### config.mk
export PLATFORM = ihp-sg13g2
export DESIGN_NAME = bcd_to_bin
export DESIGN_NICKNAME = d
export VERILOG_FILES = /design/src/rtl/bcd_to_bin.sv
export SDC_FILE = /design/constraint.sdc
export NUM_CORES = 1
export LEC_CHECK = 0
export BUFFER_PORTS_ARGS = -buffer_cell sg13g2_buf_2
export CORE_ASPECT_RATIO = 1.2
export CORE_UTILIZATION = 62
export DETAILED_ROUTE_END_ITERATION = 7
export PLACE_DENSITY = 0.87
export REMOVE_ABC_BUFFERS = 1
export SYNTH_ARGS = -nofsm -noshare
export SYNTH_HDL_FRONTEND = slang
export SYNTH_SLANG_ARGS = --single-unit
### constraint.sdc
create_clock -name CLK -period 2.2 [get_ports CLK]
set_input_delay 0.11 -clock CLK [delete_from_list [all_inputs] [get_ports CLK]]
set_output_delay 0.11 -clock CLK [all_outputs]
set_load 0.01 [all_outputs]
### src/rtl/bcd_to_bin.sv
// bcd_to_bin: sequential BCD-to-binary converter (reverse double-dabble).
// Turns DIGITS packed BCD digits into a BIN_W-bit binary operand, one bit
// per clock, behind a start/busy/done handshake. Latency is 4*DIGITS cycles.
// Optional feature macro: BCD2BIN_SIGN_EN adds neg_in and returns the two's
// complement of the magnitude when neg_in is set at start.
module bcd_to_bin #(
  parameter int unsigned DIGITS = 6,
  parameter int unsigned BIN_W  = 20
) (
  input  logic                  CLK,
  input  logic                  reset_n,
  input  logic                  start,
  input  logic [4*DIGITS-1:0]   bcd_in,
`ifdef BCD2BIN_SIGN_EN
  input  logic                  neg_in,
`endif
  output logic                  busy,
  output logic                  done,
  output logic                  err,
  output logic [BIN_W-1:0]      bin_out
);

  localparam int unsigned BCD_W = 4 * DIGITS;
  localparam int unsigned SR_W  = 2 * BCD_W;
  localparam int unsigned CNT_W = $clog2(BCD_W + 1);

  typedef enum logic [1:0] {
    S_IDLE = 2'd0,
    S_CONV = 2'd1,
    S_DONE = 2'd2
  } state_e;

  state_e             state_q, state_d;
  logic [SR_W-1:0]    sr_q, sr_d;
  logic [CNT_W-1:0]   cnt_q, cnt_d;
  logic               busy_q, busy_d;
  logic               done_q, done_d;
  logic               err_q, err_d;
  logic [BIN_W-1:0]   bin_q, bin_d;
`ifdef BCD2BIN_SIGN_EN
  logic               neg_q, neg_d;
`endif

  logic               digit_bad_c;
  logic [SR_W-1:0]    sr_step_c;
  logic [BIN_W-1:0]   mag_c;
  logic [BIN_W-1:0]   res_c;

  // Flag any input digit above 9.
  always_comb begin
    digit_bad_c = 1'b0;
    for (int unsigned i = 0; i < DIGITS; i++) begin
      if (bcd_in[4*i +: 4] > 4'd9) begin
        digit_bad_c = 1'b1;
      end
    end
  end

  // One conversion step: shift right, then pull each BCD nibble >= 8 down by 3.
  always_comb begin
    logic [3:0] nib;
    sr_step_c = sr_q >> 1;
    for (int unsigned i = 0; i < DIGITS; i++) begin
      nib = sr_step_c[BCD_W + 4*i +: 4];
      if (nib >= 4'd8) begin
        sr_step_c[BCD_W + 4*i +: 4] = nib - 4'd3;
      end
    end
  end

  // Final result taken from the accumulator half after the last step.
  always_comb begin
    mag_c = BIN_W'(sr_step_c[BCD_W-1:0]);
`ifdef BCD2BIN_SIGN_EN
    res_c = neg_q ? (BIN_W'(0) - mag_c) : mag_c;
`else
    res_c = mag_c;
`endif
  end

  // Next-state and output logic.
  always_comb begin
    state_d = state_q;
    sr_d    = sr_q;
    cnt_d   = cnt_q;
    busy_d  = busy_q;
    done_d  = 1'b0;
    err_d   = err_q;
    bin_d   = bin_q;
`ifdef BCD2BIN_SIGN_EN
    neg_d   = neg_q;
`endif
    case (state_q)
      S_IDLE, S_DONE: begin
        if (start) begin
          if (digit_bad_c) begin
            state_d = S_DONE;
            busy_d  = 1'b0;
            done_d  = 1'b1;
            err_d   = 1'b1;
            bin_d   = '0;
          end else begin
            state_d = S_CONV;
            sr_d    = {bcd_in, {BCD_W{1'b0}}};
            cnt_d   = CNT_W'(BCD_W);
            busy_d  = 1'b1;
            err_d   = 1'b0;
`ifdef BCD2BIN_SIGN_EN
            neg_d   = neg_in;
`endif
          end
        end else begin
          state_d = S_IDLE;
        end
      end
      S_CONV: begin
        sr_d  = sr_step_c;
        cnt_d = cnt_q - CNT_W'(1);
        if (cnt_q == CNT_W'(1)) begin
          state_d = S_DONE;
          busy_d  = 1'b0;
          done_d  = 1'b1;
          bin_d   = res_c;
        end
      end
      default: begin
        state_d = S_IDLE;
      end
    endcase
  end

  // State and output registers.
  always_ff @(posedge CLK or negedge reset_n) begin
    if (!reset_n) begin
      state_q <= S_IDLE;
      sr_q    <= '0;
      cnt_q   <= '0;
      busy_q  <= 1'b0;
      done_q  <= 1'b0;
      err_q   <= 1'b0;
      bin_q   <= '0;
`ifdef BCD2BIN_SIGN_EN
      neg_q   <= 1'b0;
`endif
    end else begin
      state_q <= state_d;
      sr_q    <= sr_d;
      cnt_q   <= cnt_d;
      busy_q  <= busy_d;
      done_q  <= done_d;
      err_q   <= err_d;
      bin_q   <= bin_d;
`ifdef BCD2BIN_SIGN_EN
      neg_q   <= neg_d;
`endif
    end
  end

  assign busy    = busy_q;
  assign done    = done_q;
  assign err     = err_q;
  assign bin_out = bin_q;

endmodule

Word-level counts from Yosys, hierarchy flattened. Index checks and enable logic that the tools add are counted.

Register bits after elaboration: 78. Output and inout port bits: 23. Word-level logic and storage cells: 74.

$add $sub $neg: 7. Magnitude comparators: 12. Equal/unequal tests: 7. Multiplexer cells: 34. Reductions and logical operators: 7.

Operators by type and width (number): 2-to-1 mux 48 bit (2); case mux 48 bit (2 select lines) (1); 2-to-1 mux 20 bit (3); case mux 20 bit (2 select lines) (1); greater-than comparator 4 bit, second input constant (6); 2-to-1 mux 4 bit (6); >= comparator 4 bit, second input constant (5); subtractor 4 x 2 -> 4 bit, second input constant (5); 2-to-1 mux 1 bit (12); 2-to-1 mux 5 bit (2); case mux 5 bit (2 select lines) (1); inequality test 2 bit, second input constant (4); 2-to-1 mux 2 bit (3); AND reduction 3 bit (2); equality test 5 x 1 -> 1 bit, second input constant (1); subtractor 5 x 1 -> 5 bit, second input constant (1); >= comparator 3 x 4 -> 1 bit, second input constant (1); case mux 1 bit (2 select lines) (2); case mux 2 bit (2 select lines) (1); AND reduction 4 bit (1); subtractor 3 x 2 -> 4 bit, second input constant (1); equality test 2 x 1 -> 1 bit, second input constant (1); equality test 2 bit, second input constant (1); zero test 2 bit (1); other kinds (3) (3).

Logic depth before layout (Yosys ltp). Gate-level depths: netlist of run 1.

Depth after elaboration: 10. Depth in mapped cells: 7. Mapped depth without buffers: 4.

Least setup slack after synthesis of run 1. Ideal clock, no wire load.

Kind: reg2reg. From: register cnt_q[1]. To: register bin_q[0] (netlist: bin_out[0]). Setup time: 0.122 ns. Arrival time: 1.004 ns. Data required time: 2.078 ns. Slack: 1.074 ns. Stages on the path, launching flop included: 6. Path buffers: 1. Period minus slack after synthesis: 1.126 ns. Cells stage by stage: dfrbpq_1 -> nor4_2 -> nand3_1 -> a22oi_1 -> buf_8 -> mux2_1.

Cells in the longest elaborated chain, start to end: 3.

Ends and longest elaborated chain: from (decl) (line 35) `logic [CNT_W-1:0] cnt_q, cnt_d;`; from (signal assigned) (line 148) `cnt_q <= cnt_d;`; equality test 5 x 1 -> 1 bit (line 119) `if (cnt_q == CNT_W'(1)) begin`; inequality test 2 bit (no line); AND reduction 4 bit (no line); to (signal assigned) (line 152) `bin_q <= bin_d;`; to (decl) (line 39) `logic [BIN_W-1:0] bin_q, bin_d;`.

No other way between the ends. A chain may end at the register's enable or synchronous reset.

Final worst setup path of run 1.
From: register state_q[0]. To: register bin_q[12] (netlist: bin_out[12]).

Cells in the longest elaborated chain, start to end: 4.

Ends and longest elaborated chain: from (decl) (line 33) `state_e state_q, state_d;`; from (signal assigned) (line 146) `state_q <= state_d;`; equality test 2 bit or zero test 2 bit (tied branches) (line 93) `case (state_q)`; OR reduction 2 bit (line 93); inequality test 2 bit (no line) or nonzero test 2 bit (tied branches); AND reduction 4 bit (no line).

Parallel ways exist; a longest one is shown, timed or not.

==> run metrics, run 1 <==
status finished, violations left; failing checks max-fanout violations; DP Wirelength about 8.6 mm; hold_buf cts 11; Synth Instances about 360; mux cell area share after synthesis 0.0673; most common library cells after synthesis dfrbpq_1, o21ai_1, mux2_1; max-cap viol count 0; kind of critical path flip-flop to flip-flop; P_leak 215 nW; First DRT Iteration DRCs roughly 160; complex-gate fraction of the synthesized area 0.159; well tap count 0; Hold Vio Cnt, Final 0; most numerous cell in the Yosys netlist dfrbpq_1; xor-xnor portion of the synthesized cell area 0.0215; Die Ht 149 um; Netlist cell types 28; WP buf/inv 1; top cell family by delay on the critical path simple AND/OR/NAND/NOR gates; Critical Path Fanout Max 8; Die W 130 um; # H-tree levels 4; Antenna Nets Post-Route 0; Total Nets Final around 480; final worst setup slack 0.551 ns; Post-CTS Setup Bufs 0; Hold WS between 0.0015 and 0.002 ns; core area 10,400 um2; vias between 2,000 and 3,000; Max Freq between 600 and 700 MHz; post-route clock period utilization 0.750; Clock Sinks 77; layout cell share with drive strength beyond 1 0.164; peak supply drop roughly 4.7 mV; vias in the first global route between 2,000 and 3,000; total CTS buffers 17; Post-Synthesis Cell Area roughly 6700 um2; Max Clock Skew around 0.005 ns; Worst EP arrival roughly 1.9 ns; Critical Path Start Type flip-flop; TritonCTS clock tree built; WL/cell around 25 um; first-pass GRT wire length 18.6 mm; Crit-path slowest cell a22oi_1; Longest Clk Path Bufs 2; most area-consuming cells after synthesis dfrbpq_1, mux2_1, o21ai_1, a21o_1, and4_1; # rows 29; post-synth top area cell dfrbpq_1; GR Util All Layers 0.0843; initial core utilization 0.650; DRC 0; power per cell area roughly 500 nW/um2; layout filler cell count approximately 430; setup violators final 0; minimum clock period after layout roughly 1.6 ns; clock-pin slew on the worst setup and hold paths roughly 0.03 ns; Critical Path, Cell by Cell nor2b_1 > nand3_1 > a22oi_1 > buf_1 > mux2_1; Max Slew Vio Count 0; largest net degree at the start of global routing 17; area of the die between 15,000 and 20,000 um2; area of the multi-input gates 2580 um2; YS warnings 1; WP data required approximately 2.4 ns; clock root buffer buf_4; wire length on Metal2 5.96 mm; GP Congestion between 0.5 and 0.6; Worst-Margin Slew around 0.38 ns; post-CTS resize count 0; gr ovfl total 0; setup repair after global routing missed its margin false; main combinational cell family by area after synthesis compound AO/OA/AOI/OAI gates; simple-gate share of the synthesized area 0.135; Avg Cell Area, Syn ~19 um2; Hold WC Path Type primary input to flip-flop; vias per cell between 6 and 7; Detail Route Metal4 WL between 400 and 500 um; WL final approximately 11 mm; top_reg_cell synth dfrbpq_1; area added between synthesis and finish 16.0%; max-fanout violation count 1; I/O Buffers just under 50; IO Count 50; Seq cells post-synth 77; diodes inserted 0; Seq. cell area between 3000 and 4000 um2; dpl ws ~0.55 ns; Slowest Stage Delay on Critical Path approximately 0.35 ns; initial antenna violation count 0; Critical Path Sink Type flip-flop; sequential fraction of the synthesis area 0.560; Slew headroom 0.849; post-synth top area share 0.560; Skew-Pair Late Insertion Delay about 0.33 ns; Metal3 WL ~4.8 mm; Pre-Repair DR Iteration Count 4
layout by cell type, fill, tap and decap left out:
master         instances
and3_1                 1
buf_8                 16
a21o_1                22
and2_1                22
o21ai_1               32
nor4_2                 1
buf_1                 37
buf_2                 53
nor2_2                 1
nand2b_1               2
a221oi_1              10
nand3_1               14
buf_4                  1
dlygate4sd3_1         11
and4_1                14
a21oi_1               20
inv_1                 27
xnor2_1               10
nor2b_1                2
mux2_1                25
nand4_1                1
a22oi_1               15
dfrbpq_1              77
and3_2                 1
a21oi_2                1
nand2_1               24
nor2_1                 3
nand3b_1               1
or2_1                  5
nor3_1                 2
final timing paths:
kind	from	end	slack, ns	depth (start not counted)
max	state_q[0]$_DFFE_PN0P_	bin_out[12]$_DFFE_PN0P_	0.55	5
max in group asynchronous	reset_n	sr_q[31]$_DFFE_PN0P_	1.19	5
min	bcd_in[13]	sr_q[37]$_DFFE_PN0P_	0.002	3
max reg2reg	state_q[0]$_DFFE_PN0P_	bin_out[12]$_DFFE_PN0P_	0.55	5
min in group asynchronous	reset_n	sr_q[37]$_DFFE_PN0P_	0.35	2
min reg2reg	sr_q[23]$_DFFE_PN0P_	sr_q[22]$_DFFE_PN0P_	0.29	2
layout make-up:
type	count	share of cell area
Clock buffer	17	0.0501
Clock inverter	3	0.00209
Inverter	24	0.0167
Multi-Input combinational cell	229	0.330
Sequential cell	77	0.482
Timing Repair Buffer	101	0.119
sequential cells by signal (all words and copies together) (netlist names):
register / count
sr_q: 47
bin_out: 20
cnt_q: 5
state_q: 2
busy: 1
done: 1
err: 1
per-layer routing:
layer   global-route usage  share of wire  vias to the layer above
Metal5                   0              0                        -
Metal4                   0          0.040                        0
Metal3               0.128           0.43                       82
Metal2               0.223           0.53                     1307
Metal1                   -              -                     1509
power breakdown:
| part | internal [mW] | switching (mW) |
|---|---|---|
| logic | 0.305 | 0.294 |
| registers | 2.31 | 0.173 |
| clock network | 0.551 | 0.344 |
stage by stage:
stage          instances  TNS (ns)  instance area, um2  total power, mW   util
3_5_place_dp         420         0                7230             3.07  0.698
4_1_cts              451         0                7820             3.99  0.754
6_report             451         0                7820             3.98  0.754
5_1_grt              451         0                7820             4.15  0.754
2_1_floorplan        330    -16.10                6480             2.89      -
3_3_place_gp         420         0                7230             3.04  0.698
tightest hold or removal path, delay by kind of cell:
family | cells | cell delay [ns]
and+or+nand+nor | 2 | 0.12
buffers and inverters | 1 | 0.06
logic make-up after synthesis:
family,count (synthesis)
compound gates,100
simple gates,94
flops,77
buf+inv,49
mux,25
xor+xnor,10
No activity file was read; power rests on OpenSTA's default activity.
==> inputs of run 2 (changes only) <==
--- a/config.mk
+++ b/config.mk
@@ -5,11 +5,12 @@
 export SDC_FILE = /design/constraint.sdc
 export NUM_CORES = 1
 export LEC_CHECK = 0
+export ABC_AREA = 1
 export BUFFER_PORTS_ARGS = -buffer_cell sg13g2_buf_2
 export CORE_ASPECT_RATIO = 1.2
-export CORE_UTILIZATION = 62
+export CORE_UTILIZATION = 58
 export DETAILED_ROUTE_END_ITERATION = 7
-export PLACE_DENSITY = 0.87
+export PLACE_DENSITY = 0.82
 export REMOVE_ABC_BUFFERS = 1
 export SYNTH_ARGS = -nofsm -noshare
 export SYNTH_HDL_FRONTEND = slang
==> constraint.sdc (replaced) <==
create_clock -name CLK -period 1.65 [get_ports CLK]
set_input_delay 0.0825 -clock CLK [delete_from_list [all_inputs] [get_ports CLK]]
set_output_delay 0.0825 -clock CLK [all_outputs]
set_load 0.01 [all_outputs]
==> run metrics, run 2 <==
well tap count 0 (unchanged); first-pass GRT wire length 19.7 mm (was 18.6 mm); final core occ 0.692 (was 0.754); most area-consuming cells after synthesis dfrbpq_1, nand2_1, nand3_1, o21ai_1, inv_1 (was dfrbpq_1, mux2_1, o21ai_1, a21o_1, and4_1); Slowest Stage Delay on Critical Path 0.22 ns (was 0.35 ns); complex-gate fraction of the synthesized area 0.0639 (was 0.159); diodes inserted 0 (unchanged); clock root buffer buf_4 (unchanged); TritonCTS clock tree built (unchanged); Crit-path slowest cell dfrbpq_1 (was a22oi_1); initial antenna violation count 0 (unchanged); WP data required 1.87 ns (was 2.41 ns); peak supply drop 8.41 mV (was 4.68 mV); Critical Path, Cell by Cell inv_2 > nor2_1 > nand3_1 > o21ai_1 > buf_1 > buf_1 > nand3_1 > nand2_1 (was nor2b_1 > nand3_1 > a22oi_1 > buf_1 > mux2_1); most frequent cells in the layout nand2_1, dfrbpq_1, nand3_1 (was dfrbpq_1, buf_2, buf_1); GP Congestion 0.522 (was 0.516); Avg Cell Area, Syn 14.8 um2 (was 19.0 um2); # rows 31 (was 29); area added between synthesis and finish 16.4% (was 16.0%); Longest Clk Path Bufs 2 (unchanged); failing checks max-fanout violations (unchanged); Hold Vio Cnt, Final 0 (unchanged); kind of critical path flip-flop to flip-flop (unchanged); layout cell share with drive strength beyond 1 0.121 (was 0.164); Pre-Repair DR Iteration Count 4 (unchanged); power per cell area 692 nW/um2 (was 508 nW/um2); Slew headroom 0.859 (was 0.849); WP buf/inv 3 (was 1); Critical Path Start Type flip-flop (unchanged); post-route clock period utilization 0.822 (was 0.750); sequential fraction of the synthesis area 0.545 (was 0.560); Clock Sinks 77 (unchanged); Hold WC Path Type primary input to flip-flop (unchanged); YS warnings 1 (unchanged); mux cell area share after synthesis 0.00786 (was 0.0673); max-fanout violation count 1 (unchanged); post-route cell area 8060 um2 (was 7820 um2); vias 3,339 (was 2,898); post-synth top area share 0.545 (was 0.560); Largest Register sr_q (unchanged); most common library cells after synthesis nand2_1, dfrbpq_1, nand3_1 (was dfrbpq_1, o21ai_1, mux2_1); gr ovfl total 0 (unchanged); initial core utilization 0.595 (was 0.650); dpl cells 544 (was 420); most numerous cell in the Yosys netlist nand2_1 (was dfrbpq_1); Die Ht 155 um (was 149 um); post-synth top area cell dfrbpq_1 (unchanged); Skew-Pair Late Insertion Delay 0.33 ns (about the same); core area 11,600 um2 (was 10,400 um2); Seq. cell area 3770 um2 (unchanged); DP Wirelength 9.00 mm (was 8.62 mm); placed instance area 7550 um2 (was 7230 um2); # H-tree levels 4 (unchanged); Max Slew Vio Count 0 (unchanged); top cell family by delay on the critical path simple AND/OR/NAND/NOR gates (unchanged); top_reg_cell synth dfrbpq_1 (unchanged); DRC 0 (unchanged); GR Util All Layers 0.0827 (was 0.0843); Worst-Margin Slew 0.354 ns (was 0.378 ns); Max Freq 737 MHz (was 606 MHz); simple-gate share of the synthesized area 0.315 (was 0.135); WL final 11.6 mm (was 11.2 mm); max-cap viol count 0 (unchanged); area of the multi-input gates 2770 um2 (was 2580 um2); Synth Instances 468 (was 355); Post-Synthesis Cell Area 6920 um2 (was 6740 um2); clock-pin slew on the worst setup and hold paths 0.03 ns (about the same); max reg flops 47 (unchanged); vias per cell 5.86 (was 6.43); Critical Path Sink Type flip-flop (unchanged); xor-xnor portion of the synthesized cell area 0.0126 (was 0.0215); Post-CTS Setup Bufs 0 (unchanged); dpl ws 0.309 ns (was 0.551 ns); Max Clock Skew 0.00324 ns (was 0.00500 ns); layout filler cell count 564 (was 425); largest net degree at the start of global routing 17 (unchanged); Die W 135 um (was 130 um); fin cells 570 (was 451); setup repair after global routing missed its margin false (unchanged); P_leak 274 nW (was 215 nW); status finished, violations left (unchanged); Worst EP arrival 1.57 ns (was 1.86 ns); WL/cell 20.3 um (was 24.9 um); area of the die 20,800 um2 (was 19,400 um2); Critical Path Fanout Max 8 (unchanged); I/O Buffers 49 (unchanged); total CTS buffers 17 (unchanged); Total Nets Final 596 (was 477); Seq cells post-synth 77 (unchanged); IO Count 50 (unchanged); First DRT Iteration DRCs 249 (was 159); Netlist cell types 19 (was 28); minimum clock period after layout 1.36 ns (was 1.65 ns); setup violators final 0 (unchanged); Antenna Nets Post-Route 0 (unchanged); most common cell after layout, fill and taps aside nand2_1 (was dfrbpq_1); final worst setup slack 0.294 ns (was 0.551 ns); main combinational cell family by area after synthesis simple AND/OR/NAND/NOR gates (was compound AO/OA/AOI/OAI gates); vias in the first global route 3,374 (was 2,969)
==> run 2: worst min-delay path: stages <==
cell and delay (ns):
buf_2 0.06, nand2_1 0.09, a21oi_1 0.08
==> run 2: what timing repair did <==
item	4_1_cts	5_1_grt
endpoints found under the hold margin	6	0
gates resized for setup	0	0
hold buffers	6	0
endpoints found under the setup margin	0	0
==> run 2: metrics by stage <==
| stage | power, mW | hold WS, ns | TNS (ns) |
|---|---|---|---|
| final | 5.58 | 0.0102 | 0 |
| after global routing | 5.86 | 0.00858 | 0 |
| after CTS | 5.61 | 0.00832 | 0 |
| after detailed placement | 4.39 | 0.276 | 0 |
| after global placement | 4.33 | 0.272 | 0 |
| after floorplan | 4.11 | 0.180 | -80.38 |
==> run 2: cells by family after synthesis <==
group | count (synthesis)
and+or+nand+nor | 276
DFF | 77
buffers and inverters | 59
AOI/OAI and AO/OA | 47
xor gates and xnor gates | 6
muxes | 3
==> run 2: worst paths after layout <==
check | startpoint | end | slack (ns) | depth (start not counted)
max reg2reg | cnt_q[0]$_DFFE_PN0P_ | bin_out[16]$_DFFE_PN0P_ | 0.29 | 8
min reg2reg | bin_out[12]$_DFFE_PN0P_ | bin_out[12]$_DFFE_PN0P_ | 0.29 | 2
min in group asynchronous | reset_n | sr_q[19]$_DFFE_PN0P_ | 0.08 | 2
min | start | err$_DFFE_PN0P_ | 0.01 | 3
max in group asynchronous | reset_n | sr_q[9]$_DFFE_PN0P_ | 1.21 | 3
max | cnt_q[0]$_DFFE_PN0P_ | bin_out[16]$_DFFE_PN0P_ | 0.29 | 8
==> run 2: area by class of cell <==
cell class                      instances  share of cell area
Inverter                               32              0.0218
Timing Repair Buffer                  109               0.116
Clock buffer                           17              0.0486
Clock inverter                          3             0.00203
Multi-Input combinational cell        332               0.343
Sequential cell                        77               0.468
==> run 2: per-layer routing <==
| metal | part of all wire | wire, um | GRT usage |
|---|---|---|---|
| Metal4 | 0.048 | 551 | 0.00310 |
| Metal3 | 0.44 | 5040 | 0.126 |
| Metal2 | 0.52 | 5980 | 0.211 |
| Metal5 | 0 | 0 | 0 |
==> run 2: report_power, final <==
group	switching [mW]	total (mW)	internal (mW)
Sequential	0.320	3.63	3.31
Clock	0.467	1.20	0.735
Combinational	0.384	0.746	0.361
